File: src/rtl/keypad_digit_entry_pkg.sv
// Shared types and constants for the keypad digit entry front-end.
package keypad_digit_entry_pkg;

  localparam int KEY_W = 10;

  typedef logic [3:0] bcd_t;

  localparam bcd_t MAX_SECONDS_TENS = 4'd5;

  typedef enum logic [1:0] {IDLE, PRESS_DB, HELD, RELEASE_DB} db_state_t;

  typedef struct packed {
    logic valid;
    bcd_t code;
  } key_code_t;

  // Exactly one line high gives a valid code; none or several read as released.
  function automatic key_code_t encode_key(input logic [KEY_W-1:0] keys);
    key_code_t r;
    int        n;
    r = '0;
    n = 0;
    for (int i = 0; i < KEY_W; i++) begin
      if (keys[i]) begin
        n++;
        r.code = bcd_t'(i);
      end
    end
    r.valid = (n == 1);
    return r;
  endfunction

endpackage

File: src/rtl/keypad_digit_entry_key_debouncer.sv
// Synchronizes the raw keypad, decodes it and emits one press strobe per debounced press.
module keypad_digit_entry_key_debouncer
  import keypad_digit_entry_pkg::*;
#(
  parameter int DEBOUNCE_CYCLES = 4
) (
  input  logic             clk,
  input  logic             rst,
  input  logic [KEY_W-1:0] keypad,
  output logic             press,
  output logic [3:0]       code
);

  localparam logic [7:0] DB_N = 8'(DEBOUNCE_CYCLES);

  logic [KEY_W-1:0] sync1, sync2;
  db_state_t        state;
  logic [7:0]       cnt;
  bcd_t             cand;
  key_code_t        enc;
  logic             stable;

  assign enc    = encode_key(sync2);
  assign stable = enc.valid && (enc.code == cand);
  assign press  = (state == PRESS_DB) && stable && (cnt == DB_N);
  assign code   = cand;

  always_ff @(posedge clk or posedge rst) begin
    if (rst) begin
      sync1 <= '0;
      sync2 <= '0;
      state <= IDLE;
      cnt   <= '0;
      cand  <= '0;
    end else begin
      sync1 <= keypad;
      sync2 <= sync1;
      case (state)
        IDLE: if (enc.valid) begin
          state <= PRESS_DB;
          cnt   <= '0;
          cand  <= enc.code;
        end
        PRESS_DB: begin
          if (!stable)             state <= IDLE;
          else if (cnt == DB_N)    state <= HELD;
          else                     cnt   <= cnt + 8'd1;
        end
        // A code change while held is the same press; only a release ends it.
        HELD: if (!enc.valid) begin
          state <= RELEASE_DB;
          cnt   <= '0;
        end
        RELEASE_DB: begin
          if (enc.valid)           state <= HELD;
          else if (cnt == DB_N)    state <= IDLE;
          else                     cnt   <= cnt + 8'd1;
        end
        default: state <= IDLE;
      endcase
    end
  end

endmodule

File: src/rtl/keypad_digit_entry.sv
// Keypad to countdown digit loader: debounce, then validate each press against m:ss limits.
module keypad_digit_entry
  import keypad_digit_entry_pkg::*;
#(
  parameter int DEBOUNCE_CYCLES = 4,
  parameter int MAX_DIGITS      = 3
) (
  input  logic             clk,
  input  logic             clear,
  input  logic [KEY_W-1:0] keypad,
  input  logic             entry_en,
  input  logic             clear_entry,
  output logic [3:0]       digit,
  output logic             load,
  output logic             reject,
  output logic [1:0]       digits_entered
);

  localparam logic [1:0] MAX_D = 2'(MAX_DIGITS);

  logic press;
  bcd_t key_code;
  bcd_t shadow;

  keypad_digit_entry_key_debouncer #(.DEBOUNCE_CYCLES(DEBOUNCE_CYCLES)) u_db (
    .clk    (clk),
    .rst    (clear),
    .keypad (keypad),
    .press  (press),
    .code   (key_code)
  );

  always_ff @(posedge clk or posedge clear) begin
    if (clear) begin
      digit          <= '0;
      load           <= 1'b0;
      reject         <= 1'b0;
      digits_entered <= '0;
      shadow         <= '0;
    end else begin
      load   <= 1'b0;
      reject <= 1'b0;
      if (clear_entry) begin
        digits_entered <= '0;
        shadow         <= '0;
      end else if (press && entry_en) begin
        if (digits_entered == 2'd0 && key_code == 4'd0) begin
          // leading zero carries no information
        end else if (digits_entered == MAX_D) begin
          reject <= 1'b1;
        end else if (digits_entered != 2'd0 && shadow > MAX_SECONDS_TENS) begin
          // current units would shift into tens-of-seconds
          reject <= 1'b1;
        end else begin
          load           <= 1'b1;
          digit          <= key_code;
          shadow         <= key_code;
          digits_entered <= digits_entered + 2'd1;
        end
      end
    end
  end

endmodule

File: config.mk
export PLATFORM = asap7
export DESIGN_NAME = keypad_digit_entry
export DESIGN_NICKNAME = d
export VERILOG_FILES = /design/src/rtl/keypad_digit_entry_pkg.sv /design/src/rtl/keypad_digit_entry_key_debouncer.sv /design/src/rtl/keypad_digit_entry.sv
export SDC_FILE = /design/constraint.sdc
export NUM_CORES = 1
export LEC_CHECK = 0
export ABC_AREA = 1
export ABC_CLOCK_PERIOD_IN_PS = 405
export BUFFER_PORTS_ARGS = -buffer_cell BUFx3_ASAP7_75t_R
export CAP_MARGIN = 40
export CELL_PAD_IN_SITES_DETAIL_PLACEMENT = 1
export CELL_PAD_IN_SITES_GLOBAL_PLACEMENT = 2
export CORE_MARGIN = 1
export CORE_UTILIZATION = 41
export CORNER = BC
export DETAILED_ROUTE_END_ITERATION = 8
export PLACE_DENSITY_LB_ADDON = 0.1
export SLEW_MARGIN = 25
export SYNTH_ARGS = -nofsm -noshare
export SYNTH_HDL_FRONTEND = slang
export SYNTH_SLANG_ARGS = --single-unit
File: constraint.sdc
# times in ps, capacitances in fF
create_clock -name clk -period 405 [get_ports clk]
set_input_delay 81 -clock clk [delete_from_list [all_inputs] [get_ports clk]]
set_output_delay 81 -clock clk [all_outputs]
set_load 1 [all_outputs]
# Word-level counts from Yosys, hierarchy flattened
# Cells that the tools add are included.
# word_totals
ff_bits	46
out_inout_bits	8
word_cells	110
# op_classes
addsub	11
magnitude_cmp	1
eq_ne	16
n_mux	52
bitwise	4
reduce_logical	16
# op_table
op	count
$mux 32	9
$add 32x2->32 const B	8
$mux 8	5
$eq 32x2->1 const B	1
$pmux 8 s4	1
$mux 4	7
$mux 2	13
$mux 1	12
$mux 3	4
$reduce_and 4->1	3
$ne 2x2->1 const B	5
$add 8x1->8 const B	1
$eq 8x3->1 const B	1
$pmux 2 s4	1
$eq 2x2->1 const B	3
$logic_and 1x1->1	6
$reduce_and 5->1	1
$eq 4x4->1	1
$gt 4x3->1 const B	1
$logic_not 2->1	2
$logic_not 4->1	1
$ne 2x1->1 const B	2
$not 1->1	4
$reduce_bool 2->1	2
other kinds (6)	6

# Longest topological paths before layout
# Gate-level depths: netlist of the first run.
# depth
depth_word	26
mapped_depth	15
ltp_nobuf	15

# Cells and area by module
# Synthesis of the first run repeated with hierarchy kept, for this count alone.
# hier_totals
cells_unflattened	285
hier_area_um2	40.780
# modules_own_cells
module	n_inst	cells_each	area_each_um2	seq_area_each_um2
keypad_digit_entry_key_debouncer	1	211	31.128	12.889
keypad_digit_entry	1	74	9.652	4.170

# Least setup slack after synthesis of the first run
# No wires, ideal clock.
# synth_timing
path_kind	register to register
from	register u_db.sync2[2]
to	register shadow[1]
setup_time_ps	15.2
arrival_ps	319.4
required_time_ps	389.8
setup_slack_ps	70.4
path_stages_with_launch	15
n_path_buf	0
period_less_slack_ps	334.6
path_cell_list	DFFASRHQNx1 INVx1 XOR2x2 NAND2x1 AOI21x1 NOR3x1 OAI21x1 AOI211x1 NAND2x1 NOR2x2 NAND2x2 NOR3x2 NOR2x2 NAND2x1 NAND2x1
# synth_via
elab_chain_len	22
elab_cells_between_ends	31
cone_classes	7 x add/sub; 2 x eq/ne; 16 x mux; 6 x reduce/logical
# synth_rtl
element	line	source
start: declaration	keypad_digit_entry_key_debouncer.sv:16	logic [KEY_W-1:0] sync1, sync2;
start signal: assignment	keypad_digit_entry_key_debouncer.sv:37	sync2 <= sync1;
$mux 32	keypad_digit_entry_pkg.sv:24	if (keys[i]) begin
$add 32x2->32	keypad_digit_entry_pkg.sv:25	n++;
$mux 32	keypad_digit_entry_pkg.sv:24	
$add 32x2->32	keypad_digit_entry_pkg.sv:25	
$mux 32	keypad_digit_entry_pkg.sv:24	
$add 32x2->32	keypad_digit_entry_pkg.sv:25	
$mux 32	keypad_digit_entry_pkg.sv:24	
$add 32x2->32	keypad_digit_entry_pkg.sv:25	
(+5 left out)	-	
$add 32x2->32	keypad_digit_entry_pkg.sv:25	
$mux 32	keypad_digit_entry_pkg.sv:24	
$eq 32x2->1	keypad_digit_entry_pkg.sv:29	r.valid = (n == 1);
$logic_and 1x1->1 (*)	keypad_digit_entry_key_debouncer.sv:24	assign stable = enc.valid && (enc.code == cand);
$logic_and 1x1->1 (*) (2 in a row)	keypad_digit_entry_key_debouncer.sv:25	assign press = (state == PRESS_DB) && stable && (cnt == DB_N);
$logic_and 1x1->1 (*)	keypad_digit_entry.sv:46	end else if (press && entry_en) begin
$reduce_bool 2->1 (no line) (*)	-	
$reduce_and 4->1 (no line) (*)	-	
end signal: assignment	keypad_digit_entry.sv:57	shadow <= key_code;
end: declaration	keypad_digit_entry.sv:23	bcd_t shadow;
# Mark *: on every way between the ends. The rest lies on a longest branch, timed or not.
# A chain may end at the register's enable or synchronous reset.

# Worst setup path in the final report of the first run
# Ends and elaborated chain as after synthesis.

==> results_dict.tcl, run 1 <==
set metrics [dict create \
    antennaDiodeCount 0 \
    clk_latency_ps 41 \
    crit_path_max_fanout 8 \
    clk_pin_slew_ps 32 \
    rsz0062_at_grt "false" \
    synth-adder-area-share_pct 0.334 \
    synth.cell_area_um2 39.3 \
    synth_xor_area_share_pct 3.30 \
    synth_comb_area_leader "simple AND/OR/NAND/NOR gates" \
    finalSetupViolCount 0 \
    synth_simple_gate_area_share_pct 27.9 \
    numCtsBuffers 5 \
    cp_slowest_stage_delay_ps 62 \
    yosysTopAreaCell "DFFASRHQNx1" \
    grt_pass1_wl_mm 1.07 \
    power.clock.fraction_pct 25.7 \
    crit_chain "INVx1 -> XOR2x2 -> NAND2x1 -> AOI21x1 -> NOR3x1 -> OAI21x1 -> AOI211x1 -> NAND2x1 -> NOR2x2 -> NAND2x2 -> NOR3x2 -> NOR2x2 -> NAND2x1 -> NAND2x1" \
    tightest_slew_ps 144 \
    critical-path-slowest-cell "DFFASRHQNx1" \
    grt_pass1_vias 2448 \
    finalHoldWorstSlack_ps 29.2 \
    max-cap-violations 0 \
    antenna_left 0 \
    pin_count 22 \
    cts_max_level 2 \
    post-route-period-util_pct 88.4 \
    hold_path.class "reg -> reg" \
    finalHoldViolCount 0 \
    final_max_slew_viol_count 0 \
    yosys_warnings 1 \
    busiest_layer "M2" \
    cts-root-buf "BUFx2" \
    path_delay_family "simple AND/OR/NAND/NOR gates" \
    intPower_uw 223 \
    die_w_um 11.8 \
    totalWireLength_um 614 \
    drive_above_1_share_pct 16.9 \
    cts_tree "done" \
    nets 368 \
    synth_area_leaders "DFFASRHQNx1 43%, NAND2x1 9.1%, OAI21x1 8.3%" \
    pwr_density_cell_mw_per_mm2 8110 \
    finalCriticalPeriod_ps 358 \
    yosysUniqueCellTypes 27 \
    p_seq_share_pct 41.9 \
    p_leak_uw 0.0225 \
    die_area_um2 139 \
    cp.buffers_inverters 1 \
    clock-sinks 45 \
    port-buffer-count 21 \
    cp_common_cell "NAND2x1" \
    cp-end-kind "flop" \
    fp.coreArea_um2 91.9 \
    yosysTopAreaCellShare_pct 43.4 \
    vias 2397 \
    clk_path_buf_depth 2 \
    fin_setup_tns_ps 0 \
    synthCells 285 \
    route.detailed.drc 0 \
    die_h_um 11.8 \
    syn_to_final_growth_pct 16.3 \
    postCtsSetupRepairBufs 0 \
    cp.arrival_ps 386 \
    fin_skew_ps 4.14 \
    yosys_most_used_dff "DFFASRHQNx1" \
    async_flop_share_pct 100 \
    via_per_inst 5.64 \
    avgSynthCellArea_um2 0.138 \
    gr-usage-all-layers_pct 5.93 \
    max_freq_mhz 2790 \
    use_m4_pct 2.12 \
    postCtsResizedCells 0 \
    cts_hold_buf 0 \
    p_total_uw 370 \
    dp.final_hpwl_um 504 \
    path_class "reg -> reg" \
    cp-start-kind "flop" \
    yosysMostFrequentCell "INVx1" \
    ys_seq_elements 45 \
    status "finished, final reports clean" \
    yosysSeqAreaShare_pct 43.4 \
    drt_iter0_markers 56 \
    m2_usage_pct 13.4 \
    slew_headroom_pct 54.9 \
    synth_compound_area_share_pct 17.5 \
    required_ps 433 \
    vdd_drop_max_mv 2.13 \
    rows 35 \
    first_pass_iters 3 \
    n_fill_cell 636 \
    switching_power_uw 147 \
    gp_congestion 0.528 \
    start_util_pct 42.8 \
    globalRoutem3Util_pct 12.1 \
    grt_remaining_overflow 0 \
    wire_per_inst_um 1.44 \
    netSwitchingFraction_pct 39.8 \
    grt_max_degree 24 \
    combPwrFrac_pct 32.3 \
    synthTopCellsByCount "57 x INVx1, 45 x DFFASRHQNx1, 41 x NAND2x1" \
]
power by group through the flow:
stage               logic, µW  registers, µW  clock network (µW)
global placement          120            159                   0
CTS                       120            156                98.3
finish                    120            155                95.3
global route              126            157                 103
detailed placement        120            159                   0
floorplan                 111            155                   0
kinds of logic after synthesis:
logic type / count (synthesis)
buf+inv: 63
simple gates: 105
other cells: 1
compound gates: 62
xor+xnor: 8
fa+ha+maj: 1
flops: 45
layout make-up:
class                      instances  area, µm²  area share, %
sequential                        45       17.1           37.3
clock buffer                       6      0.598           1.31
clock inverter                     2      0.190          0.415
tap                               70       2.04           4.47
timing repair buffer              22       1.92           4.21
tie                               45       1.97           4.31
inverter                          59       2.62           5.75
multi-input combinational        176       19.3           42.2
registers in the layout, indices dropped and copies added (netlist names):
signal          flops
u_db.cnt            8
reject              1
shadow              3
u_db.sync1         10
u_db.sync2         10
digits_entered      2
digit               4
u_db.code           4
load                1
u_db.state          2
worst reg2reg max path: cells and delay by family, from the launching register on:
kind / cells / stage delay [ps]
XOR/XNOR: 1 / 36
AND/OR/NAND/NOR: 9 / 165
flip-flops: 1 / 62
AO/OA/AOI/OAI: 3 / 53
buffers and inverters: 1 / 29
layer usage:
layer  routed length, µm  vias up  share of wire (%)
M7                     0        -                  0
M6                     0        0                  0
M5                     8        0                1.3
M4                    39        8                6.4
M3                   311       53                 51
M2                   255     1348                 42
M1                     -      988                  -
through the flow:
| stage | utilization, % | instances | cell area [µm²] | setup slack, ps |
|---|---|---|---|---|
| after floorplan | - | 329 | 41.2 | 70.4 |
| after global placement | 48.9 | 417 | 44.9 | 55.2 |
| after detailed placement | 48.9 | 417 | 44.9 | 51.3 |
| after CTS | 49.7 | 425 | 45.7 | 45.0 |
| after global routing | 49.7 | 425 | 45.7 | 29.9 |
| final | 49.7 | 425 | 45.7 | 46.9 |
placed cells by master (no fill, tap or decap), drive strengths merged:
cell / Yosys / layout
AO21: 15 / 15
TIEHI: 1 / 45
XNOR2: 1 / 1
OA21: 5 / 5
AND4: 2 / 2
AND2: 8 / 8
NOR3: 4 / 4
NOR2: 19 / 19
NAND3: 13 / 13
XOR2: 7 / 7
OA31: 1 / 1
AOI21: 12 / 12
INV: 59 / 61
BUF: 4 / 28
AND3: 12 / 12
AOI211: 1 / 1
NAND2: 44 / 44
OAI21: 28 / 28
MAJ: 1 / 1
AND5: 3 / 3
DFFASRHQN: 45 / 45
path summary, 6_finish.rpt:
kind | slack, ps | to | cells after the start | from
worst min-delay path | 29 | u_db.sync2[6] | 1 | u_db.sync1[6]
worst max register to register | 47 | shadow[1] | 14 | u_db.sync2[2]
worst max-delay path | 47 | shadow[1] | 14 | u_db.sync2[2]
max in group asynchronous | 264 | u_db.cnt[3] | 3 | clear
worst min register to register | 29 | u_db.sync2[6] | 1 | u_db.sync1[6]
min in group asynchronous | 66 | u_db.sync1[3] | 2 | clear
(Power assumes the default switching activity.)
==> run 2, diff against run 1 <==
--- a/config.mk
+++ b/config.mk
@@ -11,9 +11,9 @@
 export CAP_MARGIN = 40
 export CELL_PAD_IN_SITES_DETAIL_PLACEMENT = 1
 export CELL_PAD_IN_SITES_GLOBAL_PLACEMENT = 2
-export CORE_MARGIN = 1
 export CORE_UTILIZATION = 41
 export CORNER = BC
+export CTS_BUF_LIST = BUFx16f_ASAP7_75t_R
 export DETAILED_ROUTE_END_ITERATION = 8
 export PLACE_DENSITY_LB_ADDON = 0.1
 export SLEW_MARGIN = 25
==> results_dict.tcl, run 2 (same netlist as run 1, synthesis figures left out) <==
set metrics [dict create \
    postCtsSetupRepairBufs 0 \
    pin_count 22 \
    die_w_um 11.8 \
    status "finished, final reports clean" \
    p_total_uw 463 \
    cp_slowest_stage_delay_ps 56 \
    nets 368 \
    slew_headroom_pct 54.9 \
    cts_max_level 2 \
    first_pass_iters 2 \
    r2r_slack_ps 50 \
    required_ps 422 \
    hold_path.class "reg -> reg" \
    max-cap-violations 0 \
    cts-root-buf "BUFx16f" \
    drive_above_1_share_pct 16.9 \
    grt_remaining_overflow 0 \
    critical-path-slowest-cell "DFFASRHQNx1" \
    antennaDiodeCount 0 \
    fp.coreArea_um2 91.9 \
    fin_skew_ps 2.81 \
    cts_hold_buf 0 \
    die_h_um 11.8 \
    route.detailed.drc 0 \
    pwr_density_cell_mw_per_mm2 9900 \
    p_leak_uw 0.0237 \
    max_freq_mhz 2810 \
    gp_congestion 0.528 \
    dp.cells 417 \
    cp.arrival_ps 372 \
    gr-usage-all-layers_pct 5.96 \
    totalWireLength_um 615 \
    start_util_pct 42.8 \
    clk_path_buf_depth 2 \
    n_fill_cell 631 \
    tightest_slew_ps 144 \
    path_class "reg -> reg" \
    final_cell_mix "57 x INVx1, 45 x DFFASRHQNx1, 45 x TIEHIx1" \
    fin_setup_tns_ps 0 \
    wire_per_inst_um 1.45 \
    finalCriticalPeriod_ps 355 \
    postCtsResizedCells 0 \
    cp-start-kind "flop" \
    post-route-period-util_pct 87.7 \
    rows 35 \
    antenna_left 0 \
    stdcell_count 425 \
    cp_common_cell "NAND2x1" \
    grt_max_degree 24 \
    port-buffer-count 21 \
    cts_tree "done" \
    clk_pin_slew_ps 10 \
    drt_iter0_markers 44 \
    crit_path_max_fanout 8 \
    clock-sinks 45 \
    die_area_um2 139 \
    finalSetupViolCount 0 \
    finalHoldViolCount 0 \
    crit_chain "INVx1 -> XOR2x2 -> NAND2x1 -> AOI21x1 -> NOR3x1 -> OAI21x1 -> AOI211x1 -> NAND2x1 -> NOR2x2 -> NAND2x2 -> NOR3x2 -> NOR2x2 -> NAND2x1 -> NAND2x1" \
    numCtsBuffers 5 \
    cp-end-kind "flop" \
    finalHoldWorstSlack_ps 29.8 \
    rsz0062_at_grt "false" \
    vias 2418 \
    final_common_cell "INVx1" \
    vdd_drop_max_mv 3.38 \
    syn_to_final_growth_pct 19.0 \
    via_per_inst 5.69 \
    final_util_pct 50.9 \
    grt_pass1_vias 2446 \
    dp.final_hpwl_um 504 \
    grt_pass1_wl_mm 1.07 \
    clk_latency_ps 33 \
    final_max_slew_viol_count 0 \
    reg.largest.list "u_db.sync1 x10, u_db.sync2 x10, u_db.cnt x8" \
]
==> run 2: cell count changes in the layout (fill, tap and decap cells not counted), sizes merged <==
cell and change:
INV +1, BUF -1
==> run 2: cell type report <==
class	count	area, µm²	area share (%)
well taps	70	2.04	4.37
clock buffers	5	1.60	3.43
inverters	59	2.62	5.61
multi-input cells	176	19.3	41.2
tie cells	45	1.97	4.21
clock inverters	3	0.248	0.530
flip-flops and latches	45	17.1	36.5
repair buffers	22	1.92	4.12
==> run 2: routing by layer <==
metal | up-vias | wire [µm] | track usage [%]
M2 | 1359 | 260 | 13.5
M7 | - | 0 | 0
M3 | 62 | 310 | 12.1
M5 | 0 | 7 | 1.26
M6 | 0 | 0 | 0
M1 | 988 | - | -
M4 | 9 | 37 | 2.30
==> run 2: where the power goes <==
part           internal [µW]  switching, µW
Clock                    117           69.5
Combinational           47.0           72.7
Sequential               140           17.2
==> run 2: worst paths after layout <==
| kind | start | end | cells after the start |
|---|---|---|---|
| min in group asynchronous | clear | u_db.sync1[3] | 2 |
| worst max-delay path | u_db.sync2[2] | digits_entered[1] | 14 |
| max in group asynchronous | clear | u_db.state[1] | 3 |
| worst min register to register | u_db.sync1[6] | u_db.sync2[6] | 1 |
| worst max register to register | u_db.sync2[2] | digits_entered[1] | 14 |
| worst min-delay path | u_db.sync1[6] | u_db.sync2[6] | 1 |
==> run 2: stage by stage <==
stage	setup slack, ps	cell area [µm²]
floorplan	70.4	41.2
finish	49.6	46.7
global route	33.4	46.7
global placement	55.2	44.9
CTS	48.4	46.7
detailed placement	51.3	44.9
==> run 2: worst max-delay path: cells and delay by family (launching register included) <==
family,cells,cell delay (ps)
buffers and inverters,1,29
AND/OR/NAND/NOR,9,162
flip-flops,1,56
XOR/XNOR,1,36
AO/OA/AOI/OAI,3,53
==> run 3, diff against run 2 <==
--- a/config.mk
+++ b/config.mk
@@ -6,7 +6,7 @@
 export NUM_CORES = 1
 export LEC_CHECK = 0
 export ABC_AREA = 1
-export ABC_CLOCK_PERIOD_IN_PS = 405
+export ABC_CLOCK_PERIOD_IN_PS = 335
 export BUFFER_PORTS_ARGS = -buffer_cell BUFx3_ASAP7_75t_R
 export CAP_MARGIN = 40
 export CELL_PAD_IN_SITES_DETAIL_PLACEMENT = 1
@@ -15,6 +15,7 @@
 export CORNER = BC
 export CTS_BUF_LIST = BUFx16f_ASAP7_75t_R
 export DETAILED_ROUTE_END_ITERATION = 8
+export GPL_ROUTABILITY_DRIVEN = 1
 export PLACE_DENSITY_LB_ADDON = 0.1
 export SLEW_MARGIN = 25
 export SYNTH_ARGS = -nofsm -noshare
==> constraint.sdc (replaced) <==
# times in ps, capacitances in fF
create_clock -name clk -period 335 [get_ports clk]
set_input_delay 67 -clock clk [delete_from_list [all_inputs] [get_ports clk]]
set_output_delay 67 -clock clk [all_outputs]
set_load 1 [all_outputs]
==> results_dict.tcl, run 3 (same netlist as run 1, synthesis figures left out) <==
set metrics [dict create \
    status "finished, final reports clean" \
    gp_congestion 0.523 \
    start_util_pct 42.8 \
    power.clock.fraction_pct 39.9 \
    clk_latency_ps 33 \
    highest_layer "M5" \
    required_ps 362 \
    die_area_um2 139 \
    clock-sinks 45 \
    totalWireLength_um 650 \
    m3_length_um 351 \
    wl_m2_um 252 \
    switching_power_uw 203 \
    grt_max_degree 46 \
    final_max_slew_viol_count 0 \
    vias 2517 \
    rsz0062_at_grt "true" \
    pin_count 22 \
    grt_pass1_wl_mm 1.08 \
    crit_chain "XOR2x1 -> XOR2x2 -> NAND2x1 -> AOI21x1 -> BUFx3 -> OAI21x1 -> NAND3x1 -> AOI21x1 -> OAI21x1 -> INVx2 -> NOR2x2 -> NAND2x2 -> BUFx6f -> NAND2x2 -> OAI21x1 -> NAND2x1 -> NAND2x1" \
    cp_slowest_stage_delay_ps 47 \
    first_pass_iters 2 \
    netSwitchingFraction_pct 34.9 \
    critical-path-slowest-cell "DFFASRHQNx1" \
    cts_tree "done" \
    via_per_inst 5.62 \
    placement.cell_area_um2 45.8 \
    clk_path_buf_depth 2 \
    post-route-period-util_pct 98.6 \
    p_seq_share_pct 32.2 \
    finalHoldViolCount 0 \
    route.detailed.drc 0 \
    drive_above_1_share_pct 22.8 \
    antenna_left 0 \
    fin_setup_tns_ps 0 \
    antennaDiodeCount 0 \
    cp.arrival_ps 357 \
    grt_remaining_overflow 0 \
    crit_path_max_fanout 8 \
    slew_headroom_pct 68.7 \
    dp.final_hpwl_um 489 \
    design_area_um2 49.4 \
    reg.largest.list "u_db.sync1 x10, u_db.sync2 x10, u_db.cnt x8" \
    cts-root-buf "BUFx16f" \
    cp-end-kind "flop" \
    syn_to_final_growth_pct 25.8 \
    final_common_cell "INVx1" \
    drt_iter0_markers 25 \
    path_class "reg -> reg" \
    intPower_uw 380 \
    final_cell_mix "57 x INVx1, 45 x DFFASRHQNx1, 45 x TIEHIx1" \
    final_util_pct 53.8 \
    cts_hold_buf 0 \
    hold_path.class "reg -> reg" \
    combPwrFrac_pct 27.9 \
    grt_pass1_vias 2517 \
    fin_skew_ps 3.11 \
    finalSetupViolCount 0 \
    max-cap-violations 0 \
    wire_per_inst_um 1.45 \
    wl_m4_um 37 \
    p_total_uw 583 \
    max_freq_mhz 3030 \
    p_leak_uw 0.0266 \
    finalHoldWorstSlack_ps 30.6 \
    cp-start-kind "flop" \
    fp.coreArea_um2 91.9 \
    die_h_um 11.8 \
    vdd_drop_max_mv 4.37 \
    nets 391 \
    rows 35 \
    port-buffer-count 21 \
    gr-usage-all-layers_pct 5.92 \
    numCtsBuffers 5 \
    die_w_um 11.8 \
    tightest_slew_ps 100 \
    pwr_density_cell_mw_per_mm2 11800 \
    finalCriticalPeriod_ps 330 \
    clk_pin_slew_ps 12 \
    cts_max_level 2 \
]
==> run 3: layer usage <==
| layer | GRT usage, % | up-vias |
|---|---|---|
| M6 | 0 | 0 |
| M2 | 12.7 | 1412 |
| M7 | 0 | - |
| M4 | 2.01 | 8 |
| M5 | 1.17 | 0 |
| M1 | - | 1032 |
| M3 | 12.9 | 65 |
==> run 3: stage by stage <==
step	setup slack, ps	instances
floorplan	0.392	329
CTS	0.953	436
global route	-7.83	448
detailed placement	2.35	427
global placement	5.52	427
finish	4.79	448
==> run 3: area by class of cell <==
type                            instances  area, µm²
Clock buffer                            5       1.60
Fill cell                             653       42.4
Multi-Input combinational cell        176       19.5
Timing Repair Buffer                   45       4.08
Clock inverter                          3      0.510
Sequential cell                        45       17.1
Tie cell                               45       1.97
Tap cell                               70       2.04
Inverter                               59       2.62
==> run 3: path summary, 6_finish.rpt <==
check / start / endpoint / slack [ps] / depth (start not counted)
max in group asynchronous: clear / u_db.code[2] / 246 / 3
min reg2reg: u_db.sync1[0] / u_db.sync2[0] / 31 / 1
min in group asynchronous: clear / u_db.sync1[4] / 63 / 3
max reg2reg: u_db.sync2[0] / u_db.cnt[4] / 5 / 17
min: u_db.sync1[0] / u_db.sync2[0] / 31 / 1
max: u_db.sync2[0] / u_db.cnt[4] / 5 / 17
==> run 3: critical path, delay by kind of cell (launching register included) <==
family	cells	cell delay, ps
and+or+nand+nor	7	93
DFF	1	47
AOI/OAI and AO/OA	5	77
xor gates and xnor gates	2	57
buffers and inverters	3	46
==> run 3: power by group through the flow <==
stage / clock network (µW) / logic, µW / registers (µW)
after global routing: 241 / 170 / 190
after detailed placement: 0 / 153 / 191
after CTS: 235 / 154 / 189
after global placement: 0 / 152 / 191
final: 233 / 162 / 188
after floorplan: 0 / 134 / 187
==> run 3: timing repair <==
item	4_1_cts	5_1_grt
setup buffers	1	12
resized for setup	0	6
endpoints found under the setup margin	6	20
endpoints found under the hold margin	0	0
pin swaps	2	37
